[src/rtl/mm_pkg.sv]
// Shared constants, streamer state encoding and the requantization helper
// used by the result streamer.
package mm_pkg;
  localparam int T    = 16;
  localparam int W    = 8;
  localparam int ACCW = 32;

  typedef enum logic [1:0] {
    IDLE   = 2'd0,
    STREAM = 2'd1,
    FLUSH  = 2'd2,
    DONE   = 2'd3
  } streamer_state_t;

  // Round-half-up arithmetic shift, one guard bit wide so the rounding add
  // cannot wrap, then clamp into the signed W-bit range.
  function automatic logic signed [W-1:0] sat_round(input logic signed [ACCW-1:0] acc,
                                                    input logic [4:0] shamt);
    logic signed [ACCW:0] ext;
    logic signed [ACCW:0] rnd;
    logic signed [ACCW:0] r;
    logic signed [ACCW:0] qmax;
    logic signed [ACCW:0] qmin;
    ext  = {acc[ACCW-1], acc};
    rnd  = '0;
    if (shamt != 5'd0) rnd = (ACCW+1)'(1) <<< (shamt - 5'd1);
    r    = (ext + rnd) >>> shamt;
    qmax = (ACCW+1)'((2 ** (W-1)) - 1);
    qmin = (ACCW+1)'(-(2 ** (W-1)));
    if (r > qmax)      sat_round = {1'b0, {(W-1){1'b1}}};
    else if (r < qmin) sat_round = {1'b1, {(W-1){1'b0}}};
    else               sat_round = r[W-1:0];
  endfunction
endpackage

[src/rtl/c_result_streamer_if.sv]
// Output beat stream of the result streamer: valid/ready plus raw value,
// requantized value and element coordinates.
interface c_result_streamer_if #(
  parameter int T    = mm_pkg::T,
  parameter int W    = mm_pkg::W,
  parameter int ACCW = mm_pkg::ACCW
);
  localparam int RW = (T > 1) ? $clog2(T) : 1;

  logic                   valid;
  logic                   ready;
  logic signed [ACCW-1:0] data;
  logic signed [W-1:0]    q;
  logic [RW-1:0]          row;
  logic [RW-1:0]          col;
  logic                   last;

  modport master (output valid, data, q, row, col, last, input ready);
  modport slave  (input valid, data, q, row, col, last, output ready);
endinterface

[src/rtl/result_skid_fifo.sv]
// Two-entry registered FIFO holding packed output beats; only the pointers
// and occupancy are reset, the storage is plain data.
module result_skid_fifo #(
  parameter int DW = 8
)(
  input  logic          clk,
  input  logic          rst,
  input  logic          push,
  input  logic          pop,
  input  logic [DW-1:0] wdata,
  output logic [DW-1:0] rdata,
  output logic [1:0]    count
);
  logic [DW-1:0] mem_q [2];
  logic          wr_ptr;
  logic          rd_ptr;
  logic [1:0]    cnt;

  always_ff @(posedge clk) begin
    if (rst) begin
      wr_ptr <= 1'b0;
      rd_ptr <= 1'b0;
      cnt    <= 2'd0;
    end else begin
      if (push) wr_ptr <= ~wr_ptr;
      if (pop)  rd_ptr <= ~rd_ptr;
      cnt <= cnt + {1'b0, push} - {1'b0, pop};
    end
  end

  always_ff @(posedge clk) begin
    if (push) mem_q[wr_ptr] <= wdata;
  end

  assign rdata = mem_q[rd_ptr];
  assign count = cnt;
endmodule

[src/rtl/c_result_streamer.sv]
// Reads a T x T accumulator tile from BRAM C in row-major order and streams
// each element out with its requantized copy over a valid/ready interface.
module c_result_streamer #(
  parameter int T       = mm_pkg::T,
  parameter int W       = mm_pkg::W,
  parameter int ACCW    = mm_pkg::ACCW,
  parameter int BRAM_AW = 8
)(
  input  logic                        clk,
  input  logic                        rst,
  input  logic                        start,
  input  logic [4:0]                  shift_amt,
  output logic                        busy,
  output logic                        done,
  output logic [T-1:0]                bram_c_en,
  output logic [T-1:0][BRAM_AW-1:0]   bram_c_addr,
  input  logic [T-1:0][ACCW-1:0]      bram_c_rdata,
  c_result_streamer_if.master         m
);
  import mm_pkg::*;

  localparam int RW = (T > 1) ? $clog2(T) : 1;
  localparam int BW = ACCW + W + 2 * RW + 1;
  localparam logic [1:0] ST_IDLE   = IDLE;
  localparam logic [1:0] ST_STREAM = STREAM;
  localparam logic [1:0] ST_FLUSH  = FLUSH;
  localparam logic [1:0] ST_DONE   = DONE;

  logic [1:0]          state;
  logic [4:0]          shamt;
  logic [RW-1:0]       row_p0, col_p0;
  logic [RW-1:0]       row_p1, col_p1;
  logic                last_p1, vld_p1;
  logic                issue, last_issue, pop;
  logic [2:0]          occ;
  logic [1:0]          fifo_count;
  logic [BW-1:0]       fifo_wdata, fifo_rdata;
  logic signed [W-1:0] q_p1;
  logic [ACCW-1:0]     head_data;
  logic [W-1:0]        head_q;
  logic [RW-1:0]       head_row, head_col;
  logic                head_last;

  assign pop        = m.valid & m.ready;
  // Reads in flight count as occupied slots so the 2-deep FIFO never overflows.
  assign occ        = {1'b0, fifo_count} + {2'b00, vld_p1} - {2'b00, pop};
  assign issue      = (state == ST_STREAM) && (occ < 3'd2);
  assign last_issue = (row_p0 == RW'(T - 1)) && (col_p0 == RW'(T - 1));
  assign busy       = (state != ST_IDLE);
  assign done       = (state == ST_DONE);

  always_comb begin
    bram_c_en   = '0;
    bram_c_addr = '0;
    if (issue) begin
      bram_c_en[row_p0]   = 1'b1;
      bram_c_addr[row_p0] = BRAM_AW'(col_p0);
    end
  end

  // p0: read issue and row/col walk
  always_ff @(posedge clk) begin
    if (rst) begin
      state  <= ST_IDLE;
      shamt  <= 5'd0;
      row_p0 <= '0;
      col_p0 <= '0;
      vld_p1 <= 1'b0;
    end else begin
      vld_p1 <= issue;
      if (issue) begin
        if (col_p0 == RW'(T - 1)) begin
          col_p0 <= '0;
          row_p0 <= row_p0 + 1'b1;
        end else begin
          col_p0 <= col_p0 + 1'b1;
        end
      end
      case (state)
        ST_IDLE: if (start) begin
          shamt  <= shift_amt;
          row_p0 <= '0;
          col_p0 <= '0;
          state  <= ST_STREAM;
        end
        ST_STREAM: if (issue && last_issue) state <= ST_FLUSH;
        ST_FLUSH:  if (!vld_p1 && (fifo_count == {1'b0, pop})) state <= ST_DONE;
        default:   state <= ST_IDLE;
      endcase
    end
  end

  always_ff @(posedge clk) begin
    if (issue) begin
      row_p1  <= row_p0;
      col_p1  <= col_p0;
      last_p1 <= last_issue;
    end
  end

  // p1: BRAM data returns, requantize and enqueue
  assign q_p1       = W'(sat_round(bram_c_rdata[row_p1], shamt));
  assign fifo_wdata = {last_p1, row_p1, col_p1, q_p1, bram_c_rdata[row_p1]};

  result_skid_fifo #(.DW(BW)) u_fifo (
    .clk   (clk),
    .rst   (rst),
    .push  (vld_p1),
    .pop   (pop),
    .wdata (fifo_wdata),
    .rdata (fifo_rdata),
    .count (fifo_count)
  );

  // p2: FIFO head drives the stream; fields read zero while empty
  assign {head_last, head_row, head_col, head_q, head_data} = fifo_rdata;
  assign m.valid = (fifo_count != 2'd0);
  assign m.data  = m.valid ? head_data : '0;
  assign m.q     = m.valid ? head_q    : '0;
  assign m.row   = m.valid ? head_row  : '0;
  assign m.col   = m.valid ? head_col  : '0;
  assign m.last  = m.valid & head_last;
endmodule
[src/flat_wrapper.sv]
// flat-port wrapper written by rule: the top's interface ports become plain ports
module c_result_streamer_flat import mm_pkg::*;
#(
  parameter int T       = mm_pkg::T,
  parameter int W       = mm_pkg::W,
  parameter int ACCW    = mm_pkg::ACCW,
  parameter int BRAM_AW = 8
)
  (clk, rst, start, shift_amt, busy, done, bram_c_en, bram_c_addr, bram_c_rdata, m_valid, m_data, m_q, m_row, m_col, m_last, m_ready);
  c_result_streamer_if #(.T(T), .W(W), .ACCW(ACCW)) m_i ();
  input  logic clk;
  input  logic rst;
  input  logic start;
  input  logic [4:0] shift_amt;
  output logic busy;
  output logic done;
  output logic [T-1:0] bram_c_en;
  output logic [T-1:0][BRAM_AW-1:0] bram_c_addr;
  input  logic [T-1:0][ACCW-1:0] bram_c_rdata;
  output wire logic [$bits(m_i.valid)-1:0] m_valid;
  output wire logic [$bits(m_i.data)-1:0] m_data;
  output wire logic [$bits(m_i.q)-1:0] m_q;
  output wire logic [$bits(m_i.row)-1:0] m_row;
  output wire logic [$bits(m_i.col)-1:0] m_col;
  output wire logic [$bits(m_i.last)-1:0] m_last;
  input wire logic [$bits(m_i.ready)-1:0] m_ready;
  assign m_valid = m_i.valid;
  assign m_data = m_i.data;
  assign m_q = m_i.q;
  assign m_row = m_i.row;
  assign m_col = m_i.col;
  assign m_last = m_i.last;
  assign m_i.ready = m_ready;
  c_result_streamer #(.T(T), .W(W), .ACCW(ACCW), .BRAM_AW(BRAM_AW)) u_core (.clk(clk), .rst(rst), .start(start), .shift_amt(shift_amt), .busy(busy), .done(done), .bram_c_en(bram_c_en), .bram_c_addr(bram_c_addr), .bram_c_rdata(bram_c_rdata), .m(m_i));
endmodule
[config.mk]
export PLATFORM = asap7
export DESIGN_NAME = c_result_streamer_flat
export DESIGN_NICKNAME = d
export VERILOG_FILES = /design/src/rtl/mm_pkg.sv /design/src/rtl/c_result_streamer_if.sv /design/src/rtl/result_skid_fifo.sv /design/src/rtl/c_result_streamer.sv /design/src/flat_wrapper.sv
export SDC_FILE = /design/constraint.sdc
export NUM_CORES = 1
export LEC_CHECK = 0
export BUFFER_PORTS_ARGS = -buffer_cell BUFx2_ASAP7_75t_R
export CORE_AREA = 2.5 2.5 33.3 33.5
export CORNER = BC
export DETAILED_ROUTE_END_ITERATION = 8
export DIE_AREA = 0 0 35.8 36
export GPL_ROUTABILITY_DRIVEN = 0
export GPL_TIMING_DRIVEN = 0
export PLACE_DENSITY = 0.55
export REMOVE_ABC_BUFFERS = 1
export SLEW_MARGIN = 20
export SYNTH_ARGS = -nofsm -noshare
export SYNTH_HDL_FRONTEND = slang
export SYNTH_SLANG_ARGS = --single-unit
export TNS_END_PERCENT = 30
[constraint.sdc]
# times in ps, capacitances in fF
create_clock -name clk -period 680 [get_ports clk]
set_clock_uncertainty 15 [all_clocks]
set_input_delay 136 -clock clk [delete_from_list [all_inputs] [get_ports clk]]
set_output_delay 136 -clock clk [all_outputs]
set_load 10 [all_outputs]
After elaboration in Yosys (flattened, before gate mapping)

Memories as Yosys holds them, arrays and structs flattened. A register that Yosys moved wholly into a read port is not among the register bits.
Index checks and enable logic that the tools add are counted.

Register bits: 29
Memories kept: 1
Input bits: 521
Memory bits (writable): 98
Word-level logic and storage cells: 85
Output and inout bits: 196

Bitwise logic cells: 5
Muxes and demuxes: 31
Equal/unequal tests: 9
Shift-type cells: 2
Reductions and logical operators: 12
Magnitude comparators: 6
Add/sub/neg operators: 8

Memories:

| memory              | depth | bits a word | read ports | clocked after Yosys merged registers in | wr ports | RTL line               | source |
|---|---|---|---|---|---|---|---|
| u_core.u_fifo.mem_q | 2     | 49          | 1          | 1                                       | 1        | result_skid_fifo.sv:14 | `logic [DW-1:0] mem_q [2];` |

Operators by type and width:

| cell                                                                           | count |
|---|---|
| 124-bit by 128-bit bitwise AND with 128-bit output                             | 1 |
| 32-bit binary-select mux with 4-bit select                                     | 1 |
| 128-bit 2-to-1 mux                                                             | 1 |
| 32-bit 2-to-1 mux                                                              | 2 |
| 4-bit 2-to-1 mux                                                               | 10 |
| 32-bit by 33-bit adder with 33-bit output                                      | 1 |
| 33-bit by 8-bit > comparator with 1-bit output (second input constant)         | 1 |
| 33-bit by 8-bit less-than comparator with 1-bit output (second input constant) | 1 |
| 33-bit 2-to-1 mux                                                              | 1 |
| 2-bit by 5-bit <<< shifter with 33-bit output (first input constant)           | 1 |
| 33-bit by 5-bit >>> shifter with 33-bit output                                 | 1 |
| 8-bit demux with 4-bit select                                                  | 1 |
| 8-bit 2-to-1 mux                                                               | 4 |
| 16-bit 2-to-1 mux                                                              | 1 |
| 4-bit by 5-bit less-than comparator with 1-bit output (second input constant)  | 2 |
| 4-bit by 1-bit adder with 4-bit output (second input constant)                 | 2 |
| 4-bit == test (second input constant)                                          | 2 |
| 2-bit 2-to-1 mux                                                               | 3 |
| 2-bit one-hot mux with 3 select lines                                          | 1 |
| 1-bit logical AND                                                              | 5 |
| 1-bit 2-to-1 mux                                                               | 5 |
| 5-bit nonzero test                                                             | 1 |
| 5-bit by 1-bit subtractor with 5-bit output (second input constant)            | 1 |
| 1-bit demux with 4-bit select                                                  | 1 |
| other kinds (18)                                                               | 23 |

Depth between registers and ports, before layout

Gate-level depths: netlist of run 1.

Depth in word-level cells: 8
Mapped depth: 24
Mapped depth without buffers: 21

By module

Synthesis of run 1 repeated with hierarchy kept, for this count alone.

Cell total of the unflattened synthesis: 2610
Area, all modules: 279.265 um2

Modules (own cells, without submodules):

| module            | sequential area each (um2) | cells an instance | area an instance (um2) | instances |
|---|---|---|---|---|
| c_result_streamer | 7.290                      | 2111              | 214.136                | 1 |
| result_skid_fifo  | 30.035                     | 499               | 65.129                 | 1 |

Least setup slack after synthesis of run 1

No wires, ideal clock.

Path type: input -> register
Start point: input port bram_c_rdata[160] (netlist bit)
End point: memory u_core.u_fifo.mem_q[1][35] (netlist bit)
Arrival time: 611.8 ps
Data required time: 654.9 ps
Cell stages on the path: 21
Path buffers: 1
Path slack: 43.2 ps
Library setup time: 10.1 ps
Path through: NAND2x1 > AO33x2 > OR3x1 > AO21x1 > FAx1 > INVx1 > MAJx2 > MAJx2 > OA211x2 > BUFx2 > OR3x1 > OA211x2 > AO221x1 > AO32x1 > OR3x1 > AO221x1 > AO21x1 > OR5x1 > OA211x2 > OR4x1 > OA211x2

Cells in the longest elaborated chain, start to end: 7
Elaborated cells between the ends (all ways): 8
Those cells by class: add/sub (1); order compare (2); shift (1); mux (4)

RTL lines:

| element                                                | RTL line                 | source |
|---|---|---|
| start, declared                                        | flat_wrapper.sv:19       | `input logic [T-1:0][ACCW-1:0] bram_c_rdata;` |
| 32-bit binary-select mux with 4-bit select *           | c_result_streamer.sv:102 | `assign q_p1 = W'(sat_round(bram_c_rdata[row_p1], shamt));` |
| 32-bit 2-to-1 mux (implied by the code) *              | c_result_streamer.sv:102 |  |
| 32-bit by 33-bit adder with 33-bit output *            | mm_pkg.sv:27             | `r = (ext + rnd) >>> shamt;` |
| 33-bit by 5-bit >>> shifter with 33-bit output *       | mm_pkg.sv:27             |  |
| 33-bit by 8-bit less-than comparator with 1-bit output | mm_pkg.sv:31             | `else if (r < qmin) sat_round = {1'b1, {(W-1){1'b0}}};` |
| 8-bit 2-to-1 mux                                       | mm_pkg.sv:31             |  |
| 8-bit 2-to-1 mux *                                     | mm_pkg.sv:30             | `if (r > qmax) sat_round = {1'b0, {(W-1){1'b1}}};` |
| end, declared                                          | result_skid_fifo.sv:14   |  |

Every way passes the cells marked *; elsewhere a longest branch is shown, timed or not. The select of a mux whose other input is x is not followed.

Final worst setup path of run 1

Start point: register u_core.row_p1[2]
End point: memory u_core.u_fifo.mem_q[1][33] (netlist bit)

Cells in the longest elaborated chain, start to end: 7
Elaborated cells between the ends (all ways): 8
Those cells by class: add/sub (1); order compare (2); shift (1); mux (4)

RTL lines:

| element                                                | RTL line                 | source |
|---|---|---|
| start, declared                                        | c_result_streamer.sv:32  | `logic [RW-1:0] row_p1, col_p1;` |
| start signal, assigned                                 | c_result_streamer.sv:95  | `row_p1 <= row_p0;` |
| 32-bit binary-select mux with 4-bit select *           | c_result_streamer.sv:102 |  |
| 32-bit 2-to-1 mux (implied by the code) *              | c_result_streamer.sv:102 |  |
| 32-bit by 33-bit adder with 33-bit output *            | mm_pkg.sv:27             |  |
| 33-bit by 5-bit >>> shifter with 33-bit output *       | mm_pkg.sv:27             |  |
| 33-bit by 8-bit less-than comparator with 1-bit output | mm_pkg.sv:31             |  |
| 8-bit 2-to-1 mux                                       | mm_pkg.sv:31             |  |
| 8-bit 2-to-1 mux *                                     | mm_pkg.sv:30             |  |

Marked as above.

==> qor.yml, run 1 <==
yosys:
  syn_area_sq_um: 282.2
  seq_area_frac_synth_pct: 13.23
  async_reset_ff_share_pct: 0
  synth_cell_types: 48
  synth_area_leader_cell: "NAND2x1"
  synth_area_leaders: "NAND2x1 13%, DFFHQNx1 13%, OA211x2 9.2%, BUFx2 6.0%, AO21x1 5.5%"
  yosys_warnings: 1
  syn_avg_cell_area_sq_um: 0.1070
  ys.flop_type: "DFFHQNx1"
  synth_top_area_share_pct: 13.39
  ys_seq_elements: 128
  syn_inst: 2638
finish:
  final_area_sq_um: 347.8
  syn_to_final_growth_pct: 23.26
  drive_above_1_share_pct: 48.62
  antenna_cells: 0
  fill_cells: 5038
  fin_cells: 3515
  layout.nets: 3738
worst_setup_path:
  regToRegEndpoint: "u_core.u_fifo.mem_q[1][33]"
  worst_path_max_delay_cell: "OA211x2"
  crit-reg2reg-launch: "u_core.row_p1[2]"
  start_kind: "flip-flop"
  crit_path_end_kind: "flip-flop"
  r2r_slack_ps: 2
  crit_top_cell: "OA211x2"
  crit_fanout: 51
  r2r_cells: 21
  worstSetupPathType: "flip-flop to flip-flop"
  cp_cell_sequence: "BUFx6f -> BUFx6f -> INVx6 -> OA211x2 -> OAI21x1 -> AO22x2 -> XNOR2x2 -> OR2x2 -> OR3x2 -> AOI211x1 -> BUFx3 -> OAI21x1 -> AO211x2 -> AO211x2 -> OR3x2 -> AO221x1 -> AO21x1 -> OR5x1 -> OA211x2 -> OR4x1 -> OA211x2"
  cp_slowest_stage_delay_ps: 71
  crit_arrival_ps: 719
  critical_path.top_delay_family: "compound AO/OA/AOI/OAI gates"
  critPathRequiredTime_ps: 722
  cp_num_buf_inv: 4
global_routing:
  grt_pass1_wl_microns: 16280
  grt.total_usage_pct: 10.54
  grt_max_degree: 53
  overflow: 0
  grt_pass1_vias: 24230
sta:
  holdWs_ps: 20.26
  timing.final.crit_share_pct: 99.65
  setup_ws_ps: 2.397
  worst-slew-pin-transition_ps: 215.7
  finalMaxSlewViolations: 0
  setup_viol: 0
  period_needed_ps: 677.6
  relSlewSlack_pct: 32.58
  final-hold-violation-count: 0
  max_clock_freq_mhz: 1476
min_path:
  hold_depth: 1
  worstHoldPathType: "flip-flop to flip-flop"
  holdPathEnd: "u_core.u_fifo.mem_q[1][39]"
  hold_start: "u_core.u_fifo.mem_q[1][39]"
routing:
  dr.pass1.iters: 4
  wl_per_cell_microns: 3.448
  wl_m4_microns: 1639
  drc: 0
  drt_iter0_markers: 550
  ant_nets: 0
  wl_m3_microns: 5436
  routed_wl_microns: 12120
  num_vias: 28110
  wl_m2_microns: 4066
  vias_per_cell: 7.997
floorplan:
  start_util_pct: 29.84
  die_h_microns: 36
  num_io_pins: 717
  core_area_sq_um: 945.7
  dieWidth_microns: 35.80
  die_area_sq_um: 1289
  rows: 114
status:
  status: "finished, final reports clean"
power_and_ir_drop:
  finalPower_mw: 2.374
  p_per_area_nw_per_um2: 6825
  leakage_nw: 234.2
  ir_drop_mv: 2.958
cts:
  ctsHtreeMaxLevel: 4
  cts.sinks: 128
  clk_latency_ps: 64
  ctsHoldBuffers: 0
  root_buffer: "BUFx8"
  ctsLongestPathBuffers: 2
  cts_buffers: 17
  clkTransAtPathRegs_ps: 12
  cts_tree: "done"
place:
  portBuffers: 652
  place_area_sq_um: 327.1
  dp_slack_ps: -160.7
  dp_cells: 3391
  hpwl_microns: 9346
run:
  cap_violations: 0
[state kept, by name, summed over array words and instances (netlist names), named ones only]
name / count
u_core.col_p0: 4
u_core.col_p1: 4
u_core.last_p1: 1
u_core.row_p0: 4
u_core.row_p1: 4
u_core.shamt: 5
u_core.state: 2
u_core.u_fifo.count: 2
u_core.u_fifo.mem_q: 98
u_core.u_fifo.rd_ptr: 1
u_core.u_fifo.wr_ptr: 1
u_core.vld_p1: 1
[final cells by class]
cell class	count	area [sq um]	share of cell area, %
timing repair inverter	3	0.2624	0.07545
clock buffer	21	6.532	1.878
tap	286	8.340	2.398
sequential	128	37.51	10.79
timing repair buffer	762	64.14	18.44
tie	64	2.799	0.8048
multi-input combinational	2036	216.7	62.29
clock inverter	11	2.085	0.5994
inverter	204	9.477	2.725
[power breakdown]
part	leakage, nW	internal, mW	total [mW]	switching [mW]
registers	20.0	0.438	0.510	0.0723
logic	206	0.673	1.40	0.727
clock network	7.67	0.293	0.464	0.171
total	234	1.40	2.37	0.970
[worst max path at each step]
stage,startpoint,end,slack (ps),depth (start not counted)
after floorplan,u_core.row_p1[0],u_core.u_fifo.mem_q[1][35],-1304,21
after global placement,u_core.row_p1[0],u_core.u_fifo.mem_q[1][33],-1777,18
after detailed placement,u_core.row_p1[0],u_core.u_fifo.mem_q[1][33],-161,24
after CTS,u_core.row_p1[2],u_core.u_fifo.mem_q[1][33],2,23
after global routing,u_core.row_p1[0],u_core.u_fifo.mem_q[1][33],-1,24
final,u_core.row_p1[2],u_core.u_fifo.mem_q[1][33],2,21
[metrics by stage]
stage          setup TNS, ps  util, %
2_1_floorplan         -77886        -
3_3_place_gp         -111052    33.83
3_5_place_dp           -2136    34.59
4_1_cts                    0    36.33
5_1_grt               -1.520    36.78
6_report                   0    36.78
[cell usage in the layout (no fill, tap or decap), types with 18 or more instances in the layout]
master	netlist	routed
AOI21x1	72	72
OA211x2	223	223
OA31x2	18	18
AND3x1	100	95
NOR2x1	123	121
BUFx16f	0	30
AOI211x1	20	20
INVx1	201	195
AO33x2	36	36
BUFx3	28	58
OA21x2	111	111
XNOR2x2	35	35
AO21x1	177	172
TIELOx1	1	64
AND4x1	32	32
BUFx2	233	652
OAI21x1	63	63
AND2x2	167	161
NAND2x1	432	427
DFFHQNx1	128	119
OR4x1	50	50
OR3x1	123	117
OR2x2	60	59
OA221x2	19	19
[cell usage after synthesis (all sizes together), types with 9 or more instances]
cell,instances
NAND2,432
BUF,272
OA211,223
INV,204
AO21,177
AND2,167
DFFHQN,128
NOR2,123
OR3,123
OA21,111
AND3,100
AOI21,72
OAI21,63
OR2,60
OR4,50
XNOR2,37
AO33,36
AND4,32
AOI211,20
OA221,19
OA31,18
AO211,17
AO221,17
AO22,15
NOR3,15
NAND3,13
AO32,12
AOI221,11
OR5,11
AOI22,10
XOR2,10
AND5,9
[repair_timing]
action | in CTS | in global routing
setup endpoints to repair | 14 | 14
endpoints found under the hold margin | 0 | 0
pin swaps | 30 | 35
resized for setup | 59 | 25
setup buffers | 38 | 28
cloned | 19 | 9
[metal layers]
layer / global-route usage, % / vias to the layer above / part of all wire, %
M5: 5.126 / 10 / 8.0
M2: 20.66 / 15090 / 34
M7: 0 / - / 0
M3: 19.91 / 2067 / 45
M1: - / 10420 / -
M6: 0.04721 / 0 / 0.066
M4: 6.161 / 524 / 14
[cell families (layout without fill, tap and decap cells)]
family	count (synthesis)	after routing	share of synthesized area (%)
simple gates	1135	1138	36.54
fa+ha+maj	9	9	0.4444
compound gates	842	842	36.50
xor+xnor	47	47	2.682
buf+inv	476	1001	10.59
flops	128	128	13.23
other cells	1	64	0.01550
Power figures use the tool's default switching activity.
==> run 2: changes to the inputs <==
- clock period: 680 -> 770 ps (I/O delays scaled with it)
==> run 2 against run 1 <==
  * Critical path depth grew 3
  * Final cell count fell by 1.3%
  * First-iteration DRC count is 3.8% higher
  * Maximum frequency fell by 12%
  * Combinational power shrank 14%
  * Sequential cell count did not move
  * Clock power shrank 12%
  * Largest power group unchanged
  * Critical path type unchanged
  * Design area shrank 1.6%
  * Critical endpoint unchanged
==> qor.yml, run 2 (synthesis results as in run 1) <==
status:
  status: "finished, final reports clean"
finish:
  layout_common_cells: "652 x BUFx2, 429 x NAND2x1, 223 x OA211x2, 197 x INVx1, 177 x AO21x1"
  drive_above_1_share_pct: 47.41  # -1.2 points
  top_regs: "u_core.u_fifo.mem_q: 98 flops, u_core.shamt: 5 flops"
  largest_reg_flops: 98  # unchanged
  final_util_pct: 36.18  # -0.59 points
  multi_input_area_sq_um: 215.6  # -0.48%
  fill_cells: 5007  # -0.62%
  seq_area_sq_um: 37.44  # -0.19%
  layout.nets: 3694  # -1.2%
  final_area_sq_um: 342.2  # -1.6%
  layout.cells.most_common: "BUFx2"
  syn_to_final_growth_pct: 21.27
  regMostFlops: "u_core.u_fifo.mem_q"
  antenna_cells: 0  # unchanged
floorplan:
  rows: 114  # unchanged
  core_area_sq_um: 945.7  # unchanged
  die_h_microns: 36  # unchanged
  start_util_pct: 29.84  # unchanged
  dieWidth_microns: 35.80  # unchanged
  num_io_pins: 717  # unchanged
  die_area_sq_um: 1289  # unchanged
sta:
  setup_viol: 0  # unchanged
  timing.final.crit_share_pct: 99.47  # -0.18 points
  final-hold-violation-count: 0  # unchanged
  worst-slew-pin-transition_ps: 245.0  # +29.28 ps
  max_clock_freq_mhz: 1306  # -12%
  period_needed_ps: 765.9  # +88.29 ps
  relSlewSlack_pct: 23.43  # -9.2 points
  rsz0062_at_grt: "false"
  finalMaxSlewViolations: 0  # unchanged
cts:
  clkTransAtPathRegs_ps: 12  # about the same
  cts.sinks: 128  # unchanged
  cts_tree: "done"
  cts_buffers: 17  # unchanged
  ctsLongestPathBuffers: 2  # unchanged
  root_buffer: "BUFx8"
  ctsHtreeMaxLevel: 4  # unchanged
  clk_latency_ps: 64  # about the same
routing:
  wl_per_cell_microns: 3.361  # -2.5%
  drc: 0  # unchanged
  dr.pass1.iters: 7  # +3
  drt_iter0_markers: 571  # +3.8%
  ant_nets: 0  # unchanged
  routed_wl_microns: 11670  # -3.7%
  num_vias: 27800  # -1.1%
  vias_per_cell: 8.009  # +0.14%
worst_setup_path:
  worstSetupPathType: "flip-flop to flip-flop"
  cp_slowest_stage_delay_ps: 57  # -14 ps
  cp_cell_sequence: "BUFx16f -> BUFx16f -> BUFx16f -> BUFx16f -> BUFx16f -> BUFx16f -> AND2x2 -> AO21x1 -> OA221x2 -> AO22x2 -> XNOR2x2 -> OR2x2 -> OR3x2 -> AO211x2 -> OA211x2 -> OA21x2 -> OR4x1 -> AND3x1 -> OR3x1 -> AO211x2 -> OR5x1 -> OA211x2 -> OR4x1 -> OA211x2"
  crit_fanout: 44  # -14%
  crit_path_end_kind: "flip-flop"
  crit_top_cell: "BUFx16f"
  crit_arrival_ps: 807  # +87 ps
  critPathRequiredTime_ps: 811  # +89 ps
  worst_path_max_delay_cell: "DFFHQNx3"
  start_kind: "flip-flop"
run:
  cap_violations: 0  # unchanged
global_routing:
  grt_pass1_wl_microns: 15690  # -3.6%
  grt.total_usage_pct: 10.09  # -0.45 points
  grt_pass1_vias: 23800  # -1.8%
  overflow: 0  # unchanged
  grt_max_degree: 83  # +57%
power_and_ir_drop:
  p_per_area_nw_per_um2: 6043  # -11%
  clockPowerShare_pct: 19.8  # +0.3 points
  leakage_nw: 227.8  # -2.7%
  ir_drop_mv: 2.621  # -11%
  p_switching_mw: 0.8405  # -13%
  internal_power_mw: 1.227  # -13%
  p_sw_share_pct: 40.65  # -0.21 points
  combPwrFrac_pct: 58.4  # -0.6 points
  p_seq_share_pct: 21.8  # +0.3 points
min_path:
  worstHoldPathType: "flip-flop to flip-flop"
place:
  hpwl_microns: 9346  # unchanged
  portBuffers: 652  # unchanged
  place_area_sq_um: 327.1  # unchanged
-- run 2: through the flow --
step	worst slack [ps]	hold slack (ps)	setup TNS (ps)	power (mW)	cells
after CTS	0.4864	20.61	0	2.023	3427
after global routing	2.949	21.71	0	2.131	3471
after detailed placement	-70.75	20.35	-875.8	1.610	3391
final	4.106	20.30	0	2.068	3471
after floorplan	-1214	19.12	-70416	1.516	2429
after global placement	-1687	20.05	-103582	1.802	3367
-- run 2: layer usage --
layer | up-vias | wire length, microns | track usage, % | part of all wire [%]
M1 | 10330 | - | - | -
M2 | 14960 | 4003 | 19.85 | 34
M3 | 1992 | 5153 | 18.80 | 44
M4 | 509 | 1548 | 6.042 | 13
M5 | 8 | 955 | 5.035 | 8.2
M6 | 0 | 6 | 0.04721 | 0.051
M7 | - | 0 | 0 | 0
-- run 2: power groups by stage --
stage	Combinational, mW	Sequential (mW)	Clock, mW
6_report	1.21	0.451	0.409
5_1_grt	1.25	0.456	0.424
4_1_cts	1.16	0.452	0.415
3_5_place_dp	1.15	0.462	0
3_3_place_gp	1.30	0.503	0
2_1_floorplan	1.03	0.488	0
-- run 2: worst max-delay path: cells and delay by family (launching register included) --
kind	cells	cell delay (ps)
AND/OR/NAND/NOR	8	222
XOR/XNOR	1	30
AO/OA/AOI/OAI	9	222
flip-flops	1	57
buffers and inverters	6	139
-- run 2: path summary, 6_finish.rpt --
check | start | endpoint | slack [ps] | cells after the start
max | u_core.row_p1[0] | u_core.u_fifo.mem_q[1][33] | 4 | 24
min | u_core.u_fifo.mem_q[1][39] | u_core.u_fifo.mem_q[1][39] | 20 | 1
max reg2reg | u_core.row_p1[0] | u_core.u_fifo.mem_q[1][33] | 4 | 24
min reg2reg | u_core.u_fifo.mem_q[1][39] | u_core.u_fifo.mem_q[1][39] | 20 | 1
-- run 2: timing repair --
item	4_1_cts	5_1_grt
hold buffers	0	0
pin swaps	1	17
setup endpoints to repair	14	14
cloned	1	12
hold endpoints to repair	0	0
setup buffers	3	32
gates resized for setup	6	28
-- run 2: area by class of cell --
| cell class | instances | share of cell area, % |
|---|---|---|
| clock inverter | 11 | 0.6093 |
| tap | 286 | 2.437 |
| sequential | 128 | 10.94 |
| timing repair buffer | 723 | 17.60 |
| multi-input combinational | 2034 | 63.01 |
| clock buffer | 21 | 1.909 |
| inverter | 204 | 2.676 |
| tie | 64 | 0.8180 |
